**src/rtl/td4_disp_pkg.sv**
```systemverilog
// Shared constants and types for the TD4 register-display snapshot block.
// Build option: TD4_CHG_HILITE_EN enables per-row change flags in td4_reg_snapshot.
package td4_disp_pkg;

   localparam int NREG_DEF = 8;   // displayed register rows
   localparam int DW_DEF   = 4;   // bits per register row
   localparam int AW_DEF   = 3;   // row address width
   localparam int FCNT_W   = 8;   // committed-swap counter width

   typedef enum logic [0:0] {
      ST_IDLE = 1'b0,
      ST_SWAP = 1'b1
   } state_t;

endpackage

```
**src/rtl/td4_reg_snapshot_vsync_fall_det.sv**
```systemverilog
// Falling-edge detector for the active-low VSYNC from the display timing generator.
// The delayed copy resets to 1 so that a low VSYNC present at reset release still
// produces one frame-start pulse.
module vsync_fall_det (
   input  logic CLK,
   input  logic RST,
   input  logic frame_sync,
   output logic vs_fall
);

   logic vs_d;

   // Delay VSYNC by one pixel clock for edge detection
   always_ff @(posedge CLK or posedge RST) begin
      if (RST) vs_d <= 1'b1;
      else     vs_d <= frame_sync;
   end

   assign vs_fall = vs_d & ~frame_sync;

endmodule

```
**src/rtl/td4_reg_snapshot.sv**
```systemverilog
// TD4 register snapshot: CPU writes a staging bank at any time; the whole bank is
// copied to the display bank in one cycle right after VSYNC falls, so a frame never
// shows a half-updated register set.
// Build option: TD4_CHG_HILITE_EN adds per-row "changed at last swap" flags on regchg;
// without it regchg is tied low and the port list is unchanged.
module td4_reg_snapshot
   import td4_disp_pkg::*;
#(
   parameter int NREG = NREG_DEF,
   parameter int DW   = DW_DEF,
   parameter int AW   = AW_DEF
) (
   input  logic              CLK,
   input  logic              RST,
   input  logic              wr_en,
   input  logic [AW-1:0]     wr_addr,
   input  logic [DW-1:0]     wr_data,
   output logic              wr_ready,
   input  logic              frame_sync,
   input  logic              freeze,
   input  logic [AW-1:0]     regsel,
   output logic [DW-1:0]     regdat,
   output logic              regchg,
   output logic              swap_pulse,
   output logic [FCNT_W-1:0] frame_cnt
);

   state_t        state;
   state_t        state_nxt;
   logic [DW-1:0] staging [NREG];
   logic [DW-1:0] display [NREG];
   logic          dirty;
   logic          vs_fall;
   logic          wr_acc;
   logic          wr_in_range;
   logic          sel_in_range;
   logic          in_swap;

   vsync_fall_det u_vsync_fall_det (
      .CLK        (CLK),
      .RST        (RST),
      .frame_sync (frame_sync),
      .vs_fall    (vs_fall)
   );

   // Out-of-range writes still complete the handshake but touch nothing
   assign wr_acc       = wr_en && wr_ready;
   assign wr_in_range  = 32'(wr_addr) < NREG;
   assign sel_in_range = 32'(regsel) < NREG;
   assign in_swap      = (state == ST_SWAP);

   // FSM state register
   always_ff @(posedge CLK or posedge RST) begin
      if (RST) state <= ST_IDLE;
      else     state <= state_nxt;
   end

   // FSM next state: swap only on frame start with pending data and no freeze
   always_comb begin
      state_nxt = state;
      case (state)
         ST_IDLE: if (vs_fall && dirty && !freeze) state_nxt = ST_SWAP;
         ST_SWAP: state_nxt = ST_IDLE;
         default: state_nxt = ST_IDLE;
      endcase
   end

   // FSM outputs: writes are refused only during the single copy cycle
   always_comb begin
      wr_ready   = (state == ST_IDLE);
      swap_pulse = (state == ST_SWAP);
   end

   // Staging bank: CPU-side row writes
   always_ff @(posedge CLK or posedge RST) begin
      if (RST) begin
         for (int i = 0; i < NREG; i++) staging[i] <= '0;
      end else if (wr_acc && wr_in_range) begin
         staging[wr_addr] <= wr_data;
      end
   end

   // Display bank: parallel copy of every row in the swap cycle
   always_ff @(posedge CLK or posedge RST) begin
      if (RST) begin
         for (int i = 0; i < NREG; i++) display[i] <= '0;
      end else if (in_swap) begin
         for (int i = 0; i < NREG; i++) display[i] <= staging[i];
      end
   end

   // Dirty flag: set by an in-range write, cleared by the copy (no writes land in SWAP)
   always_ff @(posedge CLK or posedge RST) begin
      if (RST)                        dirty <= 1'b0;
      else if (in_swap)               dirty <= 1'b0;
      else if (wr_acc && wr_in_range) dirty <= 1'b1;
   end

   // Committed-swap counter, wraps naturally
   always_ff @(posedge CLK or posedge RST) begin
      if (RST)          frame_cnt <= '0;
      else if (in_swap) frame_cnt <= frame_cnt + 1'b1;
   end

   // Display read port: zero latency, rows beyond NREG read as zero
   always_comb begin
      regdat = '0;
      if (sel_in_range) regdat = display[regsel];
   end

`ifdef TD4_CHG_HILITE_EN
   logic [NREG-1:0] chg;

   // Change flags: compare old and new row contents at the copy, hold until next copy
   always_ff @(posedge CLK or posedge RST) begin
      if (RST) begin
         chg <= '0;
      end else if (in_swap) begin
         for (int i = 0; i < NREG; i++) chg[i] <= (staging[i] != display[i]);
      end
   end

   assign regchg = sel_in_range ? chg[regsel] : 1'b0;
`else
   assign regchg = 1'b0;
`endif

endmodule
```
**config.mk**
```make
export PLATFORM = ihp-sg13g2
export DESIGN_NAME = td4_reg_snapshot
export DESIGN_NICKNAME = d
export VERILOG_FILES = /design/src/rtl/td4_disp_pkg.sv /design/src/rtl/td4_reg_snapshot_vsync_fall_det.sv /design/src/rtl/td4_reg_snapshot.sv
export SDC_FILE = /design/constraint.sdc
export NUM_CORES = 1
export LEC_CHECK = 0
export ABC_AREA = 1
export BUFFER_PORTS_ARGS = -buffer_cell sg13g2_buf_1
export CAP_MARGIN = 10
export CORE_ASPECT_RATIO = 0.5
export CORE_MARGIN = 20
export CORE_UTILIZATION = 45
export CTS_CLUSTER_SIZE = 8
export DETAILED_ROUTE_END_ITERATION = 6
export PLACE_DENSITY = 0.65
export SETUP_SLACK_MARGIN = 0.3
export SLEW_MARGIN = 30
export SYNTH_ARGS = -nofsm -noshare
export SYNTH_HDL_FRONTEND = slang
export SYNTH_SLANG_ARGS = --single-unit
```
**constraint.sdc**
```tcl
create_clock -name CLK -period 2.2 [get_ports CLK]
set_input_delay 0.11 -clock CLK [delete_from_list [all_inputs] [get_ports CLK]]
set_output_delay 0.11 -clock CLK [all_outputs]
set_load 0.05 [all_outputs]
```
* Yosys cells after proc, flatten, opt, wreduce, memory -nomap -nowiden
Index checks and enable logic that the tools add are counted.
** Word-level totals
- Flip-flop bits (word level) :: 75
- Bits of input ports :: 15
- Output and inout bits :: 15
- Logic and storage cells :: 45
** Operators by class
- $add $sub $neg :: 1
- Magnitude comparators :: 3
- Multiplexer cells :: 10
- Bitwise operators :: 5
- Reduce and logical (&&, ||, !) cells :: 6
** Operator list (count)
- $bwmux W32 :: 1
- $bmux W4 S3 :: 1
- $demux W4 S3 :: 1
- $mux W4 :: 3
- $add A8 B1 Y8 const B :: 1
- $ge A4 B4 Y1 const B :: 2
- $not A3 Y4 :: 2
- $logic_and A1 B1 Y1 :: 4
- $lt A4 B1 Y1 const B :: 1
- $mux W1 :: 3
- $not A1 Y1 :: 2
- $pmux W1 S2 :: 1
- $reduce_bool A2 Y1 :: 1
- $and A1 B1 Y1 :: 1
- $logic_not A1 Y1 :: 1

* Logic depth before layout (Yosys ltp)
Gate-level depths: netlist (run 1).
- Depth in word-level cells :: 6
- Mapped depth :: 8
- Mapped depth without buffers :: 6

* Cells and area by module
A second synthesis (run 1) with hierarchy kept.
** Second synthesis, totals
- Cells, all modules :: 354
- Area, all modules :: 5985.7 um^2
** By module, submodules not included
- td4_reg_snapshot :: times used 1, cells an instance 350, area an instance 5914.9 um^2, sequential area each 3625.2 um^2
- vsync_fall_det :: times used 1, cells an instance 4, area an instance 70.8 um^2, sequential area each 49.0 um^2

* Least setup slack after synthesis (run 1)
OpenSTA, ideal clock, no wires.
- Path kind :: register to register
- Start point :: reg state, in the netlist swap_pulse
- End point :: reg staging[0] (netlist bit)
- Arrival time :: 0.969 ns
- Slack :: 1.108 ns
- Cell stages (with the launch flop) :: 7
- Path buffers :: 1
- Clock period less this slack :: 1.092 ns
- Cell sequence :: dfrbpq_1 buf_8 inv_8 nand3_1 nor3_2 nor2_1 a21oi_1
** Between the ends
- Word-level cells in the longest chain between the ends :: 2
** Ends and longest elaborated chain
- start: declaration :: line td4_reg_snapshot.sv:28 : state_t state;
- start signal: assignment :: line td4_reg_snapshot.sv:55 : else state <= state_nxt;
- $not A1 Y1
- via wr_ready :: line td4_reg_snapshot.sv:18 : output logic wr_ready,
- $logic_and A1 B1 Y1 :: line td4_reg_snapshot.sv:47 : assign wr_acc = wr_en && wr_ready;
- end signal: indexed assignment :: line td4_reg_snapshot.sv:79 : staging[wr_addr] <= wr_data;
- end: declaration :: line td4_reg_snapshot.sv:30 : logic [DW-1:0] staging [NREG];
The timed path passes the listed nets, and every way through them passes these cells.
A chain may end at the register's enable or synchronous reset.

* Worst setup path in the final report (run 1)
- Start point :: reg state, in the netlist swap_pulse
- End point :: reg staging[23] (netlist bit)
** Between the ends
- Word-level cells in the longest chain between the ends :: 2
** Ends and longest elaborated chain (line)
- $not A1 Y1
- $logic_and A1 B1 Y1 :: td4_reg_snapshot.sv:47
No other way between the ends.

==> flow_metrics.py, run 1 <==
metrics = {
    "status": {
        "status": "complete, but fails checks",
        "violations": "max-fanout violations",
    },
    "timing": {
        "slew_headroom_pct": 87.15,
        "post-route-period-util_pct": 61.60,
        "setup_viol": 0,
        "rsz0062_at_grt": "false",
        "finalClockSkew_ps": 6.901,
        "fmax_mhz": 738.0,
        "drv_slew": 0,
        "drv_fanout": 1,
        "tightest_slew_ps": 322.3,
        "layout_setup_ws_ps": 844.9,
        "period_needed_ps": 1355,
        "setup_tns_ps": 0,
        "finalHoldViolCount": 0,
    },
    "setup_path": {
        "timing_worst_setup_path_type": "reg -> reg",
        "crit_fanout": 8,
        "r2r_cells": 4,
        "reg2reg_slack_ps": 840,
        "critPathArrivalTime_ps": 1500,
        "cp-start-kind": "flip-flop",
        "endpoint": "staging[23]",
        "r2r_start": "swap_pulse",
        "crit_required_ps": 2350,
        "timing.rr.end": "staging[23]",
        "cp-startpoint": "swap_pulse",
        "critPathCaptureType": "flip-flop",
    },
    "drt": {
        "drtPass1Iterations": 4,
        "vias": 2446,
        "drt_iter0_markers": 131,
        "drc": 0,
        "detail_route.wl_per_cell_um": 24.72,
        "ant_nets": 0,
        "vias_per_cell": 5.937,
        "wl_mm": 10.19,
    },
    "global_route": {
        "grt_usage_pct": 6.001,
        "overflow": 0,
        "grt_max_degree": 17,
        "grt_pass1_vias": 2520,
        "grt_pass1_wl_mm": 16.24,
        "antenna_found_initial": 0,
    },
    "logic_synthesis": {
        "netlist.area_leader.share_pct": 61.83,
        "synth.most_common_cell": "nand2_1",
        "muxShareOfSynthArea_pct": 2.443,
        "syn_area_mm2": 0.005942,
        "synth_comb_area_leader": "simple AND/OR/NAND/NOR gates",
        "yosys_warnings": 1,
        "synth_xor_area_share_pct": 0.9771,
        "ys_seq_area_share_pct": 61.83,
        "synth_compound_gate_area_share_pct": 10.38,
        "synth.avg_cell_area_um2": 17.03,
        "ys.flop_type": "dfrbpq_1",
        "yosys.area.top_type": "dfrbpq_1",
        "synth_cell_type_count": 17,
        "synthCells": 349,
        "synth-simple-area-share_pct": 17.95,
        "synthTopCellsByArea": "dfrbpq_1 (62%), nand2_1 (10%), o21ai_1 (7.3%)",
        "synth_fp_nets": 364,
        "ys_seq_elements": 75,
        "synth_commonest_cells": "nand2_1 (84), dfrbpq_1 (75), o21ai_1 (48)",
    },
    "power": {
        "p_per_area_mw_per_mm2": 625.5,
        "peakVddDrop_mv": 21.85,
        "p_leak_nw": 380.9,
    },
    "layout": {
        "n_antenna_cell": 0,
        "syn_to_final_growth_pct": 18.02,
        "final_core_util_pct": 57.17,
        "finalNetCount": 424,
        "fillers": 619,
        "design_area_mm2": 0.007013,
        "layout-drive-gt1-share_pct": 5.340,
    },
    "cts": {
        "cts_setup_buffers": 0,
        "cts_sinks": 75,
        "cts_tree": "done",
        "clock_latency_ps": 290,
        "htree_num_levels": 4,
        "cts_made_buffers": 17,
        "cts_resized": 0,
        "cts_root_buf": "buf_8",
        "clk_pin_slew_ps": 30,
        "max-clock-path-buffers": 2,
    },
    "placed_design": {
        "dp_slack_ps": 891.0,
        "placed_area_mm2": 0.006203,
        "numPortBuffers": 28,
        "gp_congestion": 0.4930,
        "dp_hpwl_mm": 7.870,
    },
    "floorplanning": {
        "initial_core_util_pct": 48.45,
        "die_width_um": 202.5,
        "core_mm2": 0.01227,
        "dieArea_mm2": 0.02456,
        "die_h_um": 121.3,
        "taps": 0,
        "num_rows": 20,
        "ios": 30,
    },
    "hold_path": {
        "min-delay-start": "wr_en",
        "worstHoldPathType": "in -> reg",
    },
    "run": {
        "maxCapViolCount": 0,
    },
}
## worst min path at each step
stage	to	slack [ps]	cells past startpoint
after CTS	dirty	30	3
after detailed placement	swap_pulse	230	1
after global routing	dirty	50	3
final	dirty	30	3
after global placement	u_vsync_fall_det.vs_d	230	2
after floorplan	swap_pulse	170	1
## cell type report
cell class | instances | area (µm²) | area share (%)
clock buffers | 17 | 749.3 | 10.69
clock inverters | 5 | 27.22 | 0.3881
inverters | 41 | 235.9 | 3.364
multi-input cells | 216 | 1887 | 26.91
flip-flops and latches | 75 | 3674 | 52.39
tie cells | 1 | 7.258 | 0.1035
repair buffers | 57 | 431.8 | 6.158
## state kept, by name, summed over array words and instances, names as in the netlist
| name | count |
|---|---|
| display | 32 |
| staging | 32 |
| frame_cnt | 8 |
| dirty | 1 |
| swap_pulse | 1 |
| u_vsync_fall_det.vs_d | 1 |
## routing by layer
layer   vias to the layer above  track usage [%]  wire (µm)
Metal3                       32            9.871       4855
Metal4                        0           0.1519        129
Metal5                        -                0          0
Metal1                     1299                -          -
Metal2                     1115            14.66       5199
## kinds of logic (layout without fill, tap and decap cells)
group                  after synthesis  after routing
AND/OR/NAND/NOR                    136            136
multiplexers                         8              8
flip-flops                          75             75
XOR/XNOR                             4              4
AO/OA/AOI/OAI                       68             68
buffers and inverters               57            120
other                                1              1
## metrics by stage
step	std cells	hold slack, ps	total power, mW
CTS	412	25.69	4.415
finish	412	31.69	4.386
detailed placement	388	231.5	2.879
global placement	388	233.6	2.860
global route	412	50.52	4.540
floorplan	349	168.6	2.725
## what timing repair did
action | CTS | global route
endpoints found under the setup margin | 0 | 0
hold endpoints to repair | 2 | 0
hold buffers | 2 | 0
## where the power goes
group / switching [mW] / internal [mW]
Sequential: 0.122 / 2.28
Clock: 0.430 / 1.09
Combinational: 0.296 / 0.160
Total: 0.849 / 3.54
## layout by cell type (no fill, tap or decap)
master and count:
tielo 1, inv_8 1, inv_1 45, buf_16 16, xnor2_1 1, a21oi_1 20
buf_8 1, nor3_2 4, nor3_1 3, nand3_1 21, nor2_1 24, nand2_1 84
dfrbpq_1 75, xor2_1 3, o21ai_1 48, mux2_1 8, buf_1 55, dlygate4sd3_1 2
## critical path, stage by stage (launching register included)
cell      delay (ps)
dfrbpq_1         230
buf_1            200
nor3_1           270
nand3_1          350
o21ai_1          160
(Power assumes the default switching activity.)
==> inputs of run 2 (changes only) <==
--- a/config.mk
+++ b/config.mk
@@ -5,7 +5,7 @@
 export SDC_FILE = /design/constraint.sdc
 export NUM_CORES = 1
 export LEC_CHECK = 0
-export ABC_AREA = 1
+export ABC_AREA = 0
 export BUFFER_PORTS_ARGS = -buffer_cell sg13g2_buf_1
 export CAP_MARGIN = 10
 export CORE_ASPECT_RATIO = 0.5
@@ -13,7 +13,7 @@
 export CORE_UTILIZATION = 45
 export CTS_CLUSTER_SIZE = 8
 export DETAILED_ROUTE_END_ITERATION = 6
-export PLACE_DENSITY = 0.65
+export PLACE_DENSITY = 0.68
 export SETUP_SLACK_MARGIN = 0.3
 export SLEW_MARGIN = 30
 export SYNTH_ARGS = -nofsm -noshare
==> constraint.sdc (replaced) <==
create_clock -name CLK -period 1.1 [get_ports CLK]
set_input_delay 0.055 -clock CLK [delete_from_list [all_inputs] [get_ports CLK]]
set_output_delay 0.055 -clock CLK [all_outputs]
set_load 0.05 [all_outputs]
==> run 2 against run 1 <==
The flow still finishes with violations (max-fanout violations); area after synthesis is 4.0% lower; largest power group unchanged; die area shrank 3.0%; largest cell class unchanged; sequential cell count unchanged; design area rose by 9.9%; worst hold slack got worse by 9.0 ps; global-route usage shrank 0.23 points; non-clock buffer count up 37; clock power rose by 110%; clock skew shrank 1.2 ps; critical path depth up 1.
==> flow_metrics.py, run 2 <==
metrics = {
    "layout": {
        "fillers": 495,
        "layout_commonest_cell": "mux2_1",
        "design_area_mm2": 0.007709,
        "top_regs": "display: 32 flops, staging: 32 flops, frame_cnt: 8 flops",
        "n_antenna_cell": 0,
        "layout-drive-gt1-share_pct": 27.94,
        "final_cell_mix": "mux2_1 (68), dfrbpq_1 (63), buf_1 (54)",
        "finalNetCount": 318,
        "syn_to_final_growth_pct": 35.19,
    },
    "cts": {
        "cts_root_buf": "buf_8",
        "clk_pin_slew_ps": 30,
        "clock_latency_ps": 290,
        "cts_tree": "done",
        "htree_num_levels": 4,
        "cts_sinks": 75,
        "cts_made_buffers": 17,
        "max-clock-path-buffers": 2,
    },
    "setup_path": {
        "cpMaxStageDelayCell": "dfrbpq_2",
        "crit_required_ps": 1270,
        "endpoint": "staging[3]",
        "cp-startpoint": "swap_pulse",
        "path_cells": "buf_2, nand3b_1, nor2_2, buf_8, mux2_1",
        "max_stage_delay_ps": 220,
        "timing_worst_setup_path_type": "reg -> reg",
        "critPathArrivalTime_ps": 1150,
        "r2r_cells": 5,
        "r2r_start": "swap_pulse",
        "timing.rr.end": "staging[3]",
        "cp-start-kind": "flip-flop",
        "crit_fanout": 5,
        "critPathCaptureType": "flip-flop",
        "reg2reg_slack_ps": 120,
    },
    "logic_synthesis": {
        "ys.flop_type": "dfrbpq_1",
        "yosys_warnings": 1,
        "synth_fp_nets": 213,
        "synth.most_common_cell": "dfrbpq_1",
        "ys_seq_elements": 75,
        "synth.avg_cell_area_um2": 28.80,
        "synthCells": 198,
        "netlist.area_leader.share_pct": 64.43,
        "syn_area_mm2": 0.005703,
        "synth_cell_type_count": 22,
        "yosys.area.top_type": "dfrbpq_1",
        "synth_commonest_cells": "dfrbpq_1 (75), mux2_1 (68), mux4_1 (8)",
        "synthTopCellsByArea": "dfrbpq_1 (64%), mux2_1 (22%), mux4_1 (5.3%)",
        "ys_seq_area_share_pct": 64.43,
    },
    "floorplanning": {
        "taps": 0,
        "dieArea_mm2": 0.02382,
        "num_rows": 20,
        "ios": 30,
        "die_h_um": 119.6,
        "die_width_um": 199.2,
        "initial_core_util_pct": 47.48,
        "core_mm2": 0.01201,
    },
    "run": {
        "maxCapViolCount": 0,
    },
    "placed_design": {
        "dp_hpwl_mm": 6.522,
        "gp_congestion": 0.4684,
        "placed_area_mm2": 0.006082,
        "numPortBuffers": 28,
    },
    "drt": {
        "vias": 1968,
        "wl_mm": 9.956,
        "drtPass1Iterations": 4,
        "drc": 0,
        "vias_per_cell": 6.248,
        "drt_iter0_markers": 79,
        "detail_route.wl_per_cell_um": 31.61,
        "ant_nets": 0,
    },
    "global_route": {
        "grt_max_degree": 17,
        "grt_pass1_vias": 2121,
        "antenna_found_initial": 0,
        "grt_usage_pct": 5.769,
        "overflow": 0,
        "grt_pass1_wl_mm": 14.82,
    },
    "timing": {
        "drv_slew": 0,
        "period_needed_ps": 981.9,
        "fmax_mhz": 1018,
        "finalClockSkew_ps": 5.703,
        "drv_fanout": 1,
        "finalHoldViolCount": 0,
        "tightest_slew_ps": 239.4,
        "slew_headroom_pct": 90.45,
        "setup_tns_ps": 0,
        "setup_viol": 0,
        "post-route-period-util_pct": 89.27,
        "rsz0062_at_grt": "true",
    },
    "hold_path": {
        "worstHoldPathType": "in -> reg",
    },
    "status": {
        "status": "complete, but fails checks",
        "violations": "max-fanout violations",
    },
    "power": {
        "peakVddDrop_mv": 8.438,
        "p_leak_nw": 354.2,
        "p_per_area_mw_per_mm2": 1251,
    },
}
==> run 2: area by class of cell <==
type	instances	area (µm²)	share of cell area [%]
sequential	75	3696	47.94
clock inverter	5	27.22	0.3530
clock buffer	26	814.7	10.57
inverter	3	34.47	0.4472
timing repair buffer	94	1183	15.34
tie	1	7.258	0.09414
multi-input combinational	111	1947	25.25
==> run 2: critical path: cells and delay by family (launching register included) <==
| family | cells | cell delay [ps] |
|---|---|---|
| AND/OR/NAND/NOR | 2 | 300 |
| multiplexers | 1 | 150 |
| buffers and inverters | 2 | 200 |
| flip-flops | 1 | 220 |
==> run 2: how the worst min path moves through the flow <==
stage / end / cells after the start / startpoint
6_report: dirty / 3 / wr_en
4_1_cts: dirty / 3 / wr_en
3_5_place_dp: u_vsync_fall_det.vs_d / 2 / frame_sync
3_3_place_gp: u_vsync_fall_det.vs_d / 2 / frame_sync
2_1_floorplan: u_vsync_fall_det.vs_d / 1 / frame_sync
5_1_grt: dirty / 3 / wr_en
==> run 2: where the power goes <==
group          switching (mW)  internal, mW
clock network           0.930          2.28
registers               0.314          4.77
logic                   0.556         0.788
==> run 2: metal layers <==
metal   GRT usage, %  vias up  routed length (µm)
Metal1             -     1010                   -
Metal4             0        0                 137
Metal2         14.02      934                5157
Metal5             0        -                   0
Metal3         9.595       24                4661
==> run 2: timing repair <==
item,4_1_cts,5_1_grt
resized for setup,35,36
setup buffers,21,13
pin swaps,7,5
hold buffers,3,0
hold endpoints to repair,3,0
endpoints found under the setup margin,60,60
==> run 2: cells by family (layout without fill, tap and decap cells) <==
family                    Yosys count  in the layout  synth area share (%)
muxes                              76             76                 26.98
DFF                                75             75                 64.43
and+or+nand+nor                    27             27                 4.677
buffers and inverters              11            128                 1.750
xor gates and xnor gates            8              8                 2.036
other                               1              1                0.1273
==> run 2: metrics by stage <==
step | total power, mW | util (%) | setup WS [ps] | cells | hold slack (ps)
after floorplan | 5.849 | - | 162.9 | 198 | 105.8
after global placement | 6.135 | 50.63 | 113.4 | 247 | 183.3
after detailed placement | 6.161 | 50.63 | 118.4 | 247 | 187.4
after CTS | 9.533 | 60.95 | 101.2 | 302 | 14.89
after global routing | 9.913 | 64.18 | 53.01 | 315 | 16.66
final | 9.641 | 64.18 | 118.1 | 315 | 22.66
==> inputs of run 3 (changes only) <==
--- a/config.mk
+++ b/config.mk
@@ -11,9 +11,10 @@
 export CORE_ASPECT_RATIO = 0.5
 export CORE_MARGIN = 20
 export CORE_UTILIZATION = 45
+export CTS_BUF_LIST = sg13g2_buf_8
 export CTS_CLUSTER_SIZE = 8
 export DETAILED_ROUTE_END_ITERATION = 6
-export PLACE_DENSITY = 0.68
+export PLACE_DENSITY = 0.66
 export SETUP_SLACK_MARGIN = 0.3
 export SLEW_MARGIN = 30
 export SYNTH_ARGS = -nofsm -noshare
==> constraint.sdc (replaced) <==
create_clock -name CLK -period 1.2 [get_ports CLK]
set_input_delay 0.06 -clock CLK [delete_from_list [all_inputs] [get_ports CLK]]
set_output_delay 0.06 -clock CLK [all_outputs]
set_load 0.05 [all_outputs]
==> run 3 against run 2 <==
The run still ends with max-fanout violations unresolved; clock power is 45% lower; design area is 11% lower; die area stayed put; non-clock buffer count is 21 lower; critical endpoint is now regdat[2].
==> flow_metrics.py, run 3 (synthesized netlist as in run 2, its figures left out) <==
metrics = {
    "status": {
        "status": "complete, but fails checks",
        "violations": "max-fanout violations",
    },
    "layout": {
        "multi_input_area_mm2": 0.001938,
        "layout_commonest_cell": "mux2_1",
        "final_cell_mix": "mux2_1 (67), dfrbpq_1 (59), buf_1 (51)",
        "regArea_mm2": 0.003703,
        "top_regs": "display: 32 flops, staging: 32 flops, frame_cnt: 8 flops",
        "fillers": 583,
        "finalNetCount": 297,
        "layout-drive-gt1-share_pct": 21.43,
        "syn_to_final_growth_pct": 20.71,
        "n_antenna_cell": 0,
    },
    "timing": {
        "post-route-period-util_pct": 76.59,
        "fmax_mhz": 1088,
        "drv_fanout": 1,
        "slew_headroom_pct": 89.82,
        "setup_tns_ps": 0,
        "tightest_slew_ps": 255.4,
        "layout_setup_ws_ps": 281.0,
        "rsz0062_at_grt": "true",
        "period_needed_ps": 919.0,
        "finalClockSkew_ps": 3.236,
        "drv_slew": 0,
        "finalHoldViolCount": 0,
        "setup_viol": 0,
    },
    "setup_path": {
        "max_stage_delay_ps": 200,
        "crit_fanout": 2,
        "r2r_start": "swap_pulse",
        "crit_required_ps": 1140,
        "critPathArrivalTime_ps": 860,
        "path_cells": "mux4_1, mux2_1, buf_8",
        "cpMaxStageDelayCell": "mux4_1",
        "timing_worst_setup_path_type": "reg -> out",
        "cp-startpoint": "display[2]",
        "cp-start-kind": "flip-flop",
        "critPathCaptureType": "primary output",
    },
    "floorplanning": {
        "dieArea_mm2": 0.02382,
        "taps": 0,
        "core_mm2": 0.01201,
        "die_width_um": 199.2,
        "die_h_um": 119.6,
        "num_rows": 20,
        "initial_core_util_pct": 47.48,
        "ios": 30,
    },
    "cts": {
        "cts_root_buf": "buf_8",
        "cts_sinks": 75,
        "htree_num_levels": 4,
        "cts_made_buffers": 17,
        "max-clock-path-buffers": 2,
        "cts_tree": "done",
        "clk_pin_slew_ps": 30,
        "clock_latency_ps": 230,
    },
    "global_route": {
        "grt_max_degree": 17,
        "antenna_found_initial": 0,
        "grt_pass1_wl_mm": 14.13,
        "overflow": 0,
        "grt_pass1_vias": 2015,
        "grt_usage_pct": 5.516,
    },
    "drt": {
        "metal2_length_mm": 5.003,
        "drtPass1Iterations": 4,
        "detail_route.wl_per_cell_um": 31.26,
        "vias_per_cell": 6.170,
        "dr_wl_metal4_um": 106,
        "wl_metal3_mm": 4.080,
        "ant_nets": 0,
        "vias": 1814,
        "drt_iter0_markers": 94,
        "drc": 0,
        "wl_mm": 9.190,
    },
    "power": {
        "peakVddDrop_mv": 11.76,
        "p_per_area_mw_per_mm2": 1103,
        "p_leak_nw": 377.5,
    },
    "placed_design": {
        "dp_slack_ps": 190.4,
        "gp_congestion": 0.4625,
        "numPortBuffers": 28,
        "dp_hpwl_mm": 6.663,
    },
    "run": {
        "maxCapViolCount": 0,
    },
    "hold_path": {
        "worstHoldPathType": "in -> async",
    },
}
[run 3: changes by cell type in the layout (fill, tap and decap cells not counted), moves of 2 or more]
cell / previous run / this run
buf_16: 22 / 0
buf_2: 25 / 7
buf_8: 11 / 26
inv_1: 6 / 16
dfrbpq_1: 63 / 59
dfrbpq_2: 12 / 16
buf_1: 54 / 51
nand2_1: 2 / 4
nand2_2: 3 / 1
[run 3: cell type report]
type / count / area share, %
inverter: 3 / 0.3163
timing repair buffer: 73 / 10.70
multi-input combinational: 111 / 28.15
tie: 1 / 0.1054
clock inverter: 14 / 1.107
sequential: 75 / 53.80
clock buffer: 17 / 5.825
[run 3: metal layers]
metal   part of all wire (%)  vias to the layer above  track usage, %
Metal1                     -                      963               -
Metal2                    54                      826           13.69
Metal3                    44                       25           8.955
Metal4                   1.2                        0               0
Metal5                     0                        -               0
[run 3: power by group]
part / internal, mW / switching (mW) / total [mW]
clock network: 1.07 / 0.702 / 1.77
logic: 0.673 / 0.493 / 1.17
registers: 4.38 / 0.274 / 4.66
total: 6.12 / 1.47 / 7.59
[run 3: per-stage QoR]
stage | area, µm² | hold slack, ps | util [%] | power [mW] | cells
6_report | 6884 | 57.75 | 57.31 | 7.593 | 294
5_1_grt | 6884 | 59.96 | 57.31 | 7.865 | 294
4_1_cts | 6726 | 60.55 | 56.00 | 7.546 | 287
3_5_place_dp | 6055 | 194.7 | 50.41 | 5.661 | 247
3_3_place_gp | 6055 | 184.8 | 50.41 | 5.627 | 247
2_1_floorplan | 5744 | 110.8 | - | 5.360 | 198
[run 3: what timing repair did]
action / CTS / global route
endpoints found under the hold margin: 2 / 0
setup buffers: 7 / 7
gates resized for setup: 20 / 25
setup endpoints to repair: 43 / 42
hold buffers: 2 / 0
pin swaps: 2 / 1
cloned: 0 / 0
[run 3: worst max-delay path: cells and delay by family, from the launching register on]
family / cells / cell delay (ps)
flip-flops: 1 / 180
buffers and inverters: 1 / 100
multiplexers: 2 / 350
[run 3: path summary, 6_finish.rpt]
check,cells after the start,to,slack [ps]
min in group CLK,3,dirty,80
setup / recovery,3,regdat[2],280
setup reg to reg,4,staging[16],290
hold reg to reg,1,swap_pulse,240
max in group asynchronous,4,display[12],670
hold / removal,2,staging[31],60
